**config.mk**
```make
export PLATFORM = asap7
export DESIGN_NAME = oam_dma_arbiter
export DESIGN_NICKNAME = d
export VERILOG_FILES = /design/src/rtl/nes_bus_pkg.sv /design/src/rtl/dma_bus_mux.sv /design/src/rtl/oam_dma_arbiter.sv
export SDC_FILE = /design/constraint.sdc
export NUM_CORES = 1
export LEC_CHECK = 0
export BUFFER_PORTS_ARGS = -buffer_cell BUFx4_ASAP7_75t_R
export CORE_UTILIZATION = 43
export CORNER = BC
export CTS_CLUSTER_SIZE = 24
export DETAILED_ROUTE_END_ITERATION = 10
export MAX_ROUTING_LAYER = M5
export PLACE_DENSITY = 0.76
export SLEW_MARGIN = 25
export SYNTH_ARGS = -nofsm -noshare
export SYNTH_HDL_FRONTEND = slang
export SYNTH_SLANG_ARGS = --single-unit
export TNS_END_PERCENT = 30
```
**constraint.sdc**
```tcl
# times in ps, capacitances in fF
create_clock -name clk -period 250 [get_ports clk]
set_input_delay 25 -clock clk [delete_from_list [all_inputs] [get_ports clk]]
set_output_delay 25 -clock clk [all_outputs]
set_load 2 [all_outputs]
```
**src/rtl/nes_bus_pkg.sv**
```systemverilog
// Shared types and constants for the 2A03 bus arbiter (states, grant codes, register addresses).
// With DMC_DMA_EN defined the state set gains the DMC fetch slot.
package nes_bus_pkg;

  localparam logic [15:0] OAM_DMA_REG_DFLT = 16'h4014;
  localparam logic [15:0] OAMDATA_REG_DFLT = 16'h2004;

  localparam logic RW_READ  = 1'b1;
  localparam logic RW_WRITE = 1'b0;

  typedef enum logic [2:0] {
    ST_IDLE,
    ST_HALT,
    ST_ALIGN,
    ST_READ,
`ifdef DMC_DMA_EN
    ST_DMC_READ,
`endif
    ST_WRITE
  } dma_state_t;

  typedef enum logic [1:0] {
    GNT_CPU  = 2'd0,
    GNT_OAM  = 2'd1,
    GNT_DMC  = 2'd2,
    GNT_NONE = 2'd3
  } bus_gnt_t;

endpackage

```
**src/rtl/dma_bus_mux.sv**
```systemverilog
// Combinational bus grant mux: CPU passthrough, OAM DMA drive, DMC fetch drive, or an idle cycle.
module dma_bus_mux
  import nes_bus_pkg::*;
(
  input  bus_gnt_t    gnt,
  input  logic [15:0] cpu_addr,
  input  logic [7:0]  cpu_wdata,
  input  logic        cpu_mem_en,
  input  logic        cpu_rw,
  input  logic [15:0] oam_addr,
  input  logic [7:0]  oam_wdata,
  input  logic        oam_rw,
  input  logic [15:0] dmc_addr,
  output logic [15:0] bus_addr,
  output logic [7:0]  bus_wdata,
  output logic        bus_en,
  output logic        bus_rw
);

  always_comb begin
    bus_addr  = cpu_addr;
    bus_wdata = cpu_wdata;
    bus_en    = cpu_mem_en;
    bus_rw    = cpu_rw;
    case (gnt)
      GNT_OAM: begin
        bus_addr  = oam_addr;
        bus_wdata = oam_wdata;
        bus_en    = 1'b1;
        bus_rw    = oam_rw;
      end
      GNT_DMC: begin
        bus_addr  = dmc_addr;
        bus_wdata = oam_wdata;
        bus_en    = 1'b1;
        bus_rw    = RW_READ;
      end
      GNT_NONE: begin
        // alignment cycle: nobody owns the bus, keep the lines quiet
        bus_addr  = oam_addr;
        bus_wdata = oam_wdata;
        bus_en    = 1'b0;
        bus_rw    = RW_READ;
      end
      default: ;
    endcase
  end

endmodule

```
**src/rtl/oam_dma_arbiter.sv**
```systemverilog
// Sprite DMA sequencer and CPU bus arbiter: halts the CPU on a $4014 write and copies a page to $2004.
// Optional DMC sample fetch path enabled with `define DMC_DMA_EN.
module oam_dma_arbiter
  import nes_bus_pkg::*;
#(
  parameter logic [15:0] OAM_DMA_REG = OAM_DMA_REG_DFLT,
  parameter logic [15:0] OAMDATA_REG = OAMDATA_REG_DFLT
) (
  input  logic        clk,
  input  logic        rst,
  input  logic [15:0] cpu_addr,
  input  logic [7:0]  cpu_wdata,
  input  logic        cpu_mem_en,
  input  logic        cpu_rw,
  output logic        cpu_rdy,
  output logic [15:0] bus_addr,
  output logic [7:0]  bus_wdata,
  output logic        bus_en,
  output logic        bus_rw,
  input  logic [7:0]  bus_rdata,
`ifdef DMC_DMA_EN
  input  logic        dmc_req,
  input  logic [15:0] dmc_addr,
  output logic        dmc_ack,
  output logic [7:0]  dmc_data,
`endif
  output logic        dma_busy
);

  dma_state_t  state, state_nxt, slot;
  bus_gnt_t    gnt;
  logic        put;
  logic [7:0]  cnt, page, data;
  logic        oam_trig, cpu_rd, last_wr;
  logic [15:0] oam_addr, dmc_addr_mux;
  logic        oam_rw;

  assign oam_trig = cpu_mem_en && (cpu_rw == RW_WRITE) && (cpu_addr == OAM_DMA_REG);
  assign cpu_rd   = cpu_mem_en && (cpu_rw == RW_READ);
  assign last_wr  = (state == ST_WRITE) && (cnt == 8'hFF);

`ifdef DMC_DMA_EN
  logic dmc_pend, oam_act, dmc_want;
  // a request still held high while dmc_ack is out is the one just served
  assign dmc_want     = dmc_pend || (dmc_req && !dmc_ack && (state != ST_DMC_READ));
  assign slot         = dmc_want ? ST_DMC_READ : ST_READ;
  assign dmc_addr_mux = dmc_addr;
`else
  assign slot         = ST_READ;
  assign dmc_addr_mux = 16'h0000;
`endif

  always_comb begin
    state_nxt = state;
    gnt       = GNT_CPU;
    case (state)
      ST_IDLE: begin
`ifdef DMC_DMA_EN
        if (oam_trig || dmc_want) state_nxt = ST_HALT;
`else
        if (oam_trig) state_nxt = ST_HALT;
`endif
      end
      // the 6502 ignores RDY on write cycles, so only a read ends the halt
      ST_HALT: if (cpu_rd) state_nxt = put ? slot : ST_ALIGN;
      ST_ALIGN: begin
        gnt = GNT_NONE;
`ifdef DMC_DMA_EN
        if (dmc_want)     state_nxt = ST_DMC_READ;
        else if (oam_act) state_nxt = ST_READ;
        else              state_nxt = ST_IDLE;
`else
        state_nxt = ST_READ;
`endif
      end
      ST_READ: begin
        gnt       = GNT_OAM;
        state_nxt = ST_WRITE;
      end
      ST_WRITE: begin
        gnt = GNT_OAM;
`ifdef DMC_DMA_EN
        state_nxt = last_wr ? (dmc_want ? ST_DMC_READ : ST_IDLE) : slot;
`else
        state_nxt = last_wr ? ST_IDLE : ST_READ;
`endif
      end
`ifdef DMC_DMA_EN
      ST_DMC_READ: begin
        gnt       = GNT_DMC;
        state_nxt = ST_ALIGN;
      end
`endif
      default: state_nxt = ST_IDLE;
    endcase
  end

  assign oam_addr = (state == ST_WRITE) ? OAMDATA_REG : {page, cnt};
  assign oam_rw   = (state == ST_WRITE) ? RW_WRITE : RW_READ;

  always_ff @(posedge clk) begin
    if (rst) begin
      state    <= ST_IDLE;
      put      <= 1'b0;
      cnt      <= 8'h00;
      page     <= 8'h00;
      data     <= 8'h00;
      cpu_rdy  <= 1'b1;
      dma_busy <= 1'b0;
    end else begin
      state    <= state_nxt;
      put      <= ~put;
      cpu_rdy  <= (state_nxt == ST_IDLE);
      dma_busy <= (state_nxt != ST_IDLE);
      if (state == ST_IDLE && oam_trig) begin
        page <= cpu_wdata;
        cnt  <= 8'h00;
      end
      if (state == ST_READ)  data <= bus_rdata;
      if (state == ST_WRITE) cnt  <= cnt + 8'd1;
    end
  end

`ifdef DMC_DMA_EN
  always_ff @(posedge clk) begin
    if (rst) begin
      dmc_pend <= 1'b0;
      oam_act  <= 1'b0;
      dmc_ack  <= 1'b0;
      dmc_data <= 8'h00;
    end else begin
      dmc_ack <= (state == ST_DMC_READ);
      if (state == ST_DMC_READ) begin
        dmc_data <= bus_rdata;
        dmc_pend <= 1'b0;
      end else if (dmc_want) begin
        dmc_pend <= 1'b1;
      end
      if (state == ST_IDLE && oam_trig) oam_act <= 1'b1;
      else if (last_wr)                 oam_act <= 1'b0;
    end
  end
`endif

  dma_bus_mux u_mux (
    .gnt        (gnt),
    .cpu_addr   (cpu_addr),
    .cpu_wdata  (cpu_wdata),
    .cpu_mem_en (cpu_mem_en),
    .cpu_rw     (cpu_rw),
    .oam_addr   (oam_addr),
    .oam_wdata  (data),
    .oam_rw     (oam_rw),
    .dmc_addr   (dmc_addr_mux),
    .bus_addr   (bus_addr),
    .bus_wdata  (bus_wdata),
    .bus_en     (bus_en),
    .bus_rw     (bus_rw)
  );

endmodule

```
==> Flow_metrics.wiki, run 1 <==
{| class="wikitable"
! Metric !! Value
|-
| Vertical die dimension || 9.764 microns
|-
| FF/Latch Area || 8.763 sq um
|-
| Total GRT Usage || 0.1022
|-
| Top cells by area in the synthesized netlist || DFFHQNx1_ASAP7_75t_R, OA211x2_ASAP7_75t_R, AO21x1_ASAP7_75t_R, AND3x1_ASAP7_75t_R, NAND2x1_ASAP7_75t_R
|-
| Count of placed standard cells including taps || 329
|-
| PD cells || 10,110 nW/um^2
|-
| Outcome || completed
|-
| Path category of the worst min-delay check || primary input to register
|-
| Wire length of the first global-routing pass || 962 microns
|-
| Final Hold Vio Count || 0
|-
| Final RePlAce weighted congestion || 0.5501
|-
| Area delta synth->final || 30.71%
|-
| Maximum level of the CTS H-tree || 2
|-
| Highest achievable clock rate || 4140 MHz
|-
| Synth top area share || 0.3375
|-
| Final period demand of the worst path || 241.5 ps
|-
| Flop-to-flop setup slack || 46 ps
|-
| Synthesis-stage register bit count || 30
|-
| Starting density of the core || 0.4441
|-
| Crit path required time || 225 ps
|-
| Synth warnings || 1
|-
| Type of destination of the critical path || output pin
|-
| Top library cells by usage in the layout, fill and taps aside || BUFx4_ASAP7_75t_R, AO21x1_ASAP7_75t_R, DFFHQNx1_ASAP7_75t_R
|-
| Setup TNS after final layout || 0 ps
|-
| Tightest Pin Transition || 112.4 ps
|-
| Max-slew violation total from the final report || 0
|-
| Area taken by multi-input logic gates || 14.74 sq um
|-
| Fraction of final layout cells with drive strength greater than 1 || 0.4413
|-
| Startpoint of the worst register-to-register path || state[2]$_SDFF_PP0_
|-
| Setup skew after layout || 2.893 ps
|-
| Average wire per cell in the routed design || 1.763 microns
|-
| DR vias || 2,160
|-
| Mapped Area || 25.92 sq um
|-
| CP Launch Point || state[1]$_SDFF_PP0_
|-
| Filler Cells Inserted || 343
|-
| Overall power of the completed layout || 342.4 uW
|-
| Yosys top cell by area || DFFHQNx1_ASAP7_75t_R
|-
| Terminus of the critical flop-to-flop path || page[0]$_SDFFE_PP0P_
|-
| Total wirelength of the detailed-routed design || 594 microns
|-
| Total CTS buffers || 5
|-
| Leakage power figure || 0.02282 uW
|-
| Clk buf depth || 2
|-
| Number of sinks on the clock net || 30
|-
| Post-synthesis average cell area || 0.1173 sq um
|-
| Total global routing overflow || 0
|-
| Post-synthesis instance total || 221
|-
| # port buffers || 63
|-
| RSZ-0062 raised after global routing || false
|-
| Die footprint || 95.34 sq um
|-
| CTS root buf || BUFx2_ASAP7_75t_R
|-
| Reg2Reg Depth || 4
|-
| Hold buffer count at CTS || 0
|-
| Category of the critical setup timing path || register to output pin
|-
| Core Region || 58.38 sq um
|-
| Relative max-transition margin || 0.6486
|-
| Count of routing violations after the opening detailed-route iteration || 35
|-
| Via count of the first global-routing pass || 2,037
|-
| Arrival time of the worst setup path || 217 ps
|-
| Critical path startpoint category || register
|-
| Worst VDD drop || 2.492 mV
|-
| Number of vias per cell after detailed routing || 6.409
|-
| Peak fanout along the critical path || 11
|-
| Count of antenna diodes in the layout || 0
|-
| Setup-violating endpoint count in the final report || 0
|-
| Post-route ant nets || 0
|-
| Distinct cells, synth || 23
|-
| Number of nets in the final layout || 317
|-
| Width of the die || 9.764 microns
|-
| Row count || 28
|-
| Sequential cell area fraction in the yosys report || 0.3375
|-
| Max Cap Violations || 0
|-
| HP Start || rst
|-
| Post-Synthesis Net Count || 257
|-
| Worst hold margin || 3.006 ps
|-
| Non-Filler Instances || 337
|-
| Clock-pin slew on the worst setup and hold paths || 21 ps
|-
| Detailed-routing iteration count for the pre-antenna-repair pass || 4
|-
| DP Wirelength || 463.3 microns
|-
| Final cycle utilization of the critical path || 0.9661
|-
| Residual DRC || 0
|-
| Pin count of the biggest net entering global routing || 27
|-
| Top-level port count || 64
|-
| Endpoint of the worst setup timing path || bus_addr[7]
|-
| TritonCTS clock tree || done
|-
| Most common cell after layout, fill and taps aside || BUFx4_ASAP7_75t_R
|-
| Clock insertion delay at the later pin of the skew report || 37 ps
|}
## worst min path at each step
stage / end / slack [ps] / depth (start not counted)
floorplan: data[0]$_SDFFE_PP0P_ / 36 / 1
finish: state[2]$_SDFF_PP0_ / 3 / 2
global placement: put$_SDFF_PP0_ / 40 / 1
global route: state[1]$_SDFF_PP0_ / 1 / 2
detailed placement: put$_SDFF_PP0_ / 41 / 1
CTS: state[1]$_SDFF_PP0_ / 2 / 2
## power by group
group	switching [uW]	internal, uW	total, uW	leakage (uW)
sequential	0.218	180	180	0.00495
clock	62.1	38.6	101	0.000353
combinational	21.4	40.2	61.6	0.0175
## final cells by class
type                       instances  area share
clock buffer                       6     0.01420
sequential                        30      0.2586
clock inverter                     1    0.002151
multi-input combinational        148      0.4350
inverter                          27     0.03485
tap                               56     0.04819
timing repair buffer              69      0.2070
## worst max-delay path, cell delays in order, from the launching register on
cell and delay [ps]:
DFFHQNx2_ASAP7_75t_R 52, INVx1_ASAP7_75t_R 17, OR3x2_ASAP7_75t_R 37, BUFx4f_ASAP7_75t_R 23
AND3x1_ASAP7_75t_R 14, AO21x1_ASAP7_75t_R 15, BUFx4_ASAP7_75t_R 19
## state kept, by name, indices dropped and copies added (netlist names)
signal / count
cnt: 8
cpu_rdy: 1
data: 8
dma_busy: 1
page: 8
put: 1
state: 3
## synth_stat cells
cell	count
AND2x2_ASAP7_75t_R	5
AND3x1_ASAP7_75t_R	18
AO21x1_ASAP7_75t_R	30
AO221x1_ASAP7_75t_R	1
AO31x2_ASAP7_75t_R	1
AOI21x1_ASAP7_75t_R	2
BUFx2_ASAP7_75t_R	13
BUFx3_ASAP7_75t_R	1
BUFx6f_ASAP7_75t_R	2
DFFHQNx1_ASAP7_75t_R	30
INVx1_ASAP7_75t_R	27
NAND2x1_ASAP7_75t_R	17
NOR2x1_ASAP7_75t_R	8
NOR2x2_ASAP7_75t_R	1
OA211x2_ASAP7_75t_R	24
OA21x2_ASAP7_75t_R	9
OA31x2_ASAP7_75t_R	1
OAI21x1_ASAP7_75t_R	5
OR2x2_ASAP7_75t_R	1
OR3x1_ASAP7_75t_R	11
OR3x2_ASAP7_75t_R	1
OR3x4_ASAP7_75t_R	3
OR4x1_ASAP7_75t_R	10
## per-layer routing
layer | GRT usage | share of wire | wire length (microns) | vias to the layer above
M4 | 0.02320 | 0.077 | 46 | 33
M2 | 0.1896 | 0.43 | 254 | 1097
M3 | 0.1395 | 0.45 | 265 | 138
M7 | - | 0 | 0 | -
M1 | - | - | - | 892
M5 | 0.03254 | 0.047 | 28 | 0
M6 | - | 0 | 0 | 0
## repair_timing
item	CTS	global route
resized for setup	3	2
setup endpoints to repair	15	6
setup buffers	0	1
pin swaps	0	1
## cells by family (layout without fill, tap and decap cells)
| group | after synthesis | in the layout | share of synthesized area |
|---|---|---|---|
| buffers and inverters | 43 | 103 | 0.09674 |
| DFF | 30 | 30 | 0.3375 |
| AOI/OAI and AO/OA | 73 | 73 | 0.2992 |
| and+or+nand+nor | 75 | 75 | 0.2666 |
## stage by stage
stage / worst slack (ps) / utilization / area, sq um
2_1_floorplan: 54.11 / - / 25.92
3_3_place_gp: 35.03 / 0.5669 / 33.10
3_5_place_dp: 31.68 / 0.5669 / 33.10
4_1_cts: 2.985 / 0.5779 / 33.74
5_1_grt: 0.6531 / 0.5804 / 33.88
6_report: 8.469 / 0.5804 / 33.88
Note: power is estimated with default switching activity, not from simulation.
==> inputs of run 2 (changes only) <==
==> constraint.sdc (replaced) <==
# times in ps, capacitances in fF
create_clock -name clk -period 250 [get_ports clk]
set_input_delay 12.5 -clock clk [delete_from_list [all_inputs] [get_ports clk]]
set_output_delay 12.5 -clock clk [all_outputs]
set_load 2 [all_outputs]
==> run 2 against run 1 <==
  * Hold slack got worse by 1.1 ps
  * Final cell count increased by 2.7%
  * Critical endpoint is now bus_addr[1]
  * Register-to-register slack gained 2 ps
  * Critical path depth unchanged
  * Power grew 1.3%
  * Flip-flop and latch count unchanged
  * Clock power hardly changed
  * Sequential share of layout area fell by 0.38 points
  * Combinational power grew 6.3%
==> Flow_metrics.wiki, run 2 (synthesized netlist as in run 1, its figures left out) <==
{| class="wikitable"
! Metric !! Value
|-
| Number of vias per cell after detailed routing || 6.370 (was 6.409)
|-
| Total CTS buffers || 5 (unchanged)
|-
| Core Region || 58.38 sq um (unchanged)
|-
| Category of the critical setup timing path || register to output pin (unchanged)
|-
| Setup skew after layout || 2.419 ps (was 2.893 ps)
|-
| Max Cap Violations || 0 (unchanged)
|-
| Starting density of the core || 0.4441 (unchanged)
|-
| Type of destination of the critical path || output pin (unchanged)
|-
| Leakage power figure || 0.02276 uW (was 0.02282 uW)
|-
| Row count || 28 (unchanged)
|-
| Path category of the worst min-delay check || primary input to register (unchanged)
|-
| Count of routing violations after the opening detailed-route iteration || 56 (was 35)
|-
| Area delta synth->final || 32.68% (was 30.71%)
|-
| Cell with the largest stage delay on the worst path || DFFHQNx2_ASAP7_75t_R (unchanged)
|-
| Top-level port count || 64 (unchanged)
|-
| Final instance area || 34.39 sq um (was 33.88 sq um)
|-
| Critical path startpoint category || register (unchanged)
|-
| Setup TNS after final layout || 0 ps (unchanged)
|-
| Highest achievable clock rate || 4212 MHz (was 4140 MHz)
|-
| Worst hold margin || 1.932 ps (was 3.006 ps)
|-
| # port buffers || 63 (unchanged)
|-
| Crit path required time || 238 ps (was 225 ps)
|-
| Final core area utilization || 0.5892 (was 0.5804)
|-
| Top library cells by usage in the layout, fill and taps aside || BUFx4_ASAP7_75t_R, AO21x1_ASAP7_75t_R, DFFHQNx1_ASAP7_75t_R (unchanged)
|-
| Count of antenna diodes in the layout || 0 (unchanged)
|-
| TritonCTS clock tree || done (unchanged)
|-
| Wire length of the first global-routing pass || 954 microns (was 962 microns)
|-
| Peak fanout along the critical path || 18 (was 11)
|-
| Maximum level of the CTS H-tree || 2 (unchanged)
|-
| Outcome || completed (unchanged)
|-
| Slowest cell delay on critical path || 52 ps (about the same)
|-
| Setup-violating endpoint count in the final report || 0 (unchanged)
|-
| Relative max-transition margin || 0.6463 (was 0.6486)
|-
| Number of nets in the final layout || 326 (was 317)
|-
| Clock-pin slew on the worst setup and hold paths || 21 ps (about the same)
|-
| Max-slew violation total from the final report || 0 (unchanged)
|-
| Total GRT Usage || 0.09965 (was 0.1022)
|-
| Clock insertion delay at the later pin of the skew report || 36 ps (was 37 ps)
|-
| Total global routing overflow || 0 (unchanged)
|-
| RSZ-0062 raised after global routing || false (unchanged)
|-
| Placed Area || 33.01 sq um (was 33.10 sq um)
|-
| Most common cell after layout, fill and taps aside || BUFx4_ASAP7_75t_R (unchanged)
|-
| Final RePlAce weighted congestion || 0.5686 (was 0.5501)
|-
| Final cycle utilization of the critical path || 0.9497 (was 0.9661)
|-
| Worst VDD drop || 2.738 mV (was 2.492 mV)
|-
| Vertical die dimension || 9.764 microns (unchanged)
|-
| PD cells || 10,090 nW/um^2 (was 10,110 nW/um^2)
|-
| Worst Slack Setup Final || 12.57 ps (was 8.469 ps)
|-
| Worst slack, placed || 37.03 ps (was 31.68 ps)
|-
| Width of the die || 9.764 microns (unchanged)
|-
| Chain of cells forming the critical path || INVx1, OR3x2, BUFx3, AND3x1, AO21x1, BUFx4 (was INVx1, OR3x2, BUFx4f, AND3x1, AO21x1, BUFx4)
|-
| Fraction of final layout cells with drive strength greater than 1 || 0.4586 (was 0.4413)
|-
| Tightest Pin Transition || 113.2 ps (was 112.4 ps)
|-
| Clk buf depth || 2 (unchanged)
|-
| Residual DRC || 0 (unchanged)
|-
| DR vias || 2,204 (was 2,160)
|-
| Average wire per cell in the routed design || 1.699 microns (was 1.763 microns)
|-
| Die footprint || 95.34 sq um (unchanged)
|-
| CTS root buf || BUFx2_ASAP7_75t_R (unchanged)
|-
| Pin count of the biggest net entering global routing || 27 (unchanged)
|-
| Total setup buffers inserted after CTS || 0 (unchanged)
|-
| Arrival time of the worst setup path || 225 ps (was 217 ps)
|-
| DP Wirelength || 445.2 microns (was 463.3 microns)
|-
| Final Hold Vio Count || 0 (unchanged)
|-
| Total wirelength of the detailed-routed design || 588 microns (was 594 microns)
|-
| Final period demand of the worst path || 237.4 ps (was 241.5 ps)
|-
| Registers with the highest flip-flop counts || cnt: 8 flops, data: 8 flops, page: 8 flops (unchanged)
|-
| Number of sinks on the clock net || 30 (unchanged)
|-
| Via count of the first global-routing pass || 2,107 (was 2,037)
|-
| Post-route ant nets || 0 (unchanged)
|-
| Detailed-routing iteration count for the pre-antenna-repair pass || 2 (was 4)
|}
==> run 2: timing repair <==
action | in CTS | in global routing
endpoints found under the hold margin | 13 | 0
resized for setup | 0 | 2
hold buffers | 11 | 0
endpoints found under the setup margin | 0 | 15
==> run 2: layout make-up <==
type	count	area, sq um
timing repair buffer	78	7.582
tap	56	1.633
multi-input combinational	148	14.68
clock inverter	1	0.07290
sequential	30	8.763
inverter	27	1.181
clock buffer	6	0.4811
fill	334	23.98
==> run 2: final timing paths <==
check                           start                   end  slack [ps]  depth (start not counted)
setup reg to reg  state[2]$_SDFF_PP0_  page[2]$_SDFFE_PP0P_          47                          4
hold reg to reg        put$_SDFF_PP0_        put$_SDFF_PP0_          41                          1
setup / recovery  state[1]$_SDFF_PP0_           bus_addr[1]          13                          6
hold / removal                    rst   state[2]$_SDFF_PP0_           2                          3
==> run 2: report_power, final <==
part / internal [uW] / switching [uW]
clock: 38.7 / 62.9
combinational: 43.0 / 22.4
sequential: 180 / 0.212
total: 262 / 85.5
==> run 2: metal layers <==
layer	wire [microns]	up-vias	GRT usage
M1	-	910	-
M6	0	0	-
M2	251	1119	0.1840
M5	34	0	0.04046
M3	254	141	0.1337
M4	48	34	0.01856
M7	0	-	-
==> run 2: stage by stage <==
| step | instances | power [uW] |
|---|---|---|
| 6_report | 346 | 347.1 |
| 3_3_place_gp | 328 | 249.4 |
| 5_1_grt | 346 | 356.6 |
| 3_5_place_dp | 328 | 249.5 |
| 2_1_floorplan | 221 | 211.0 |
| 4_1_cts | 346 | 349.0 |
==> run 2: critical path, delay by kind of cell (launching register included) <==
kind	cells	cell delay, ps
buffers and inverters	3	65
AND/OR/NAND/NOR	2	53
flip-flops	1	52
AO/OA/AOI/OAI	1	16
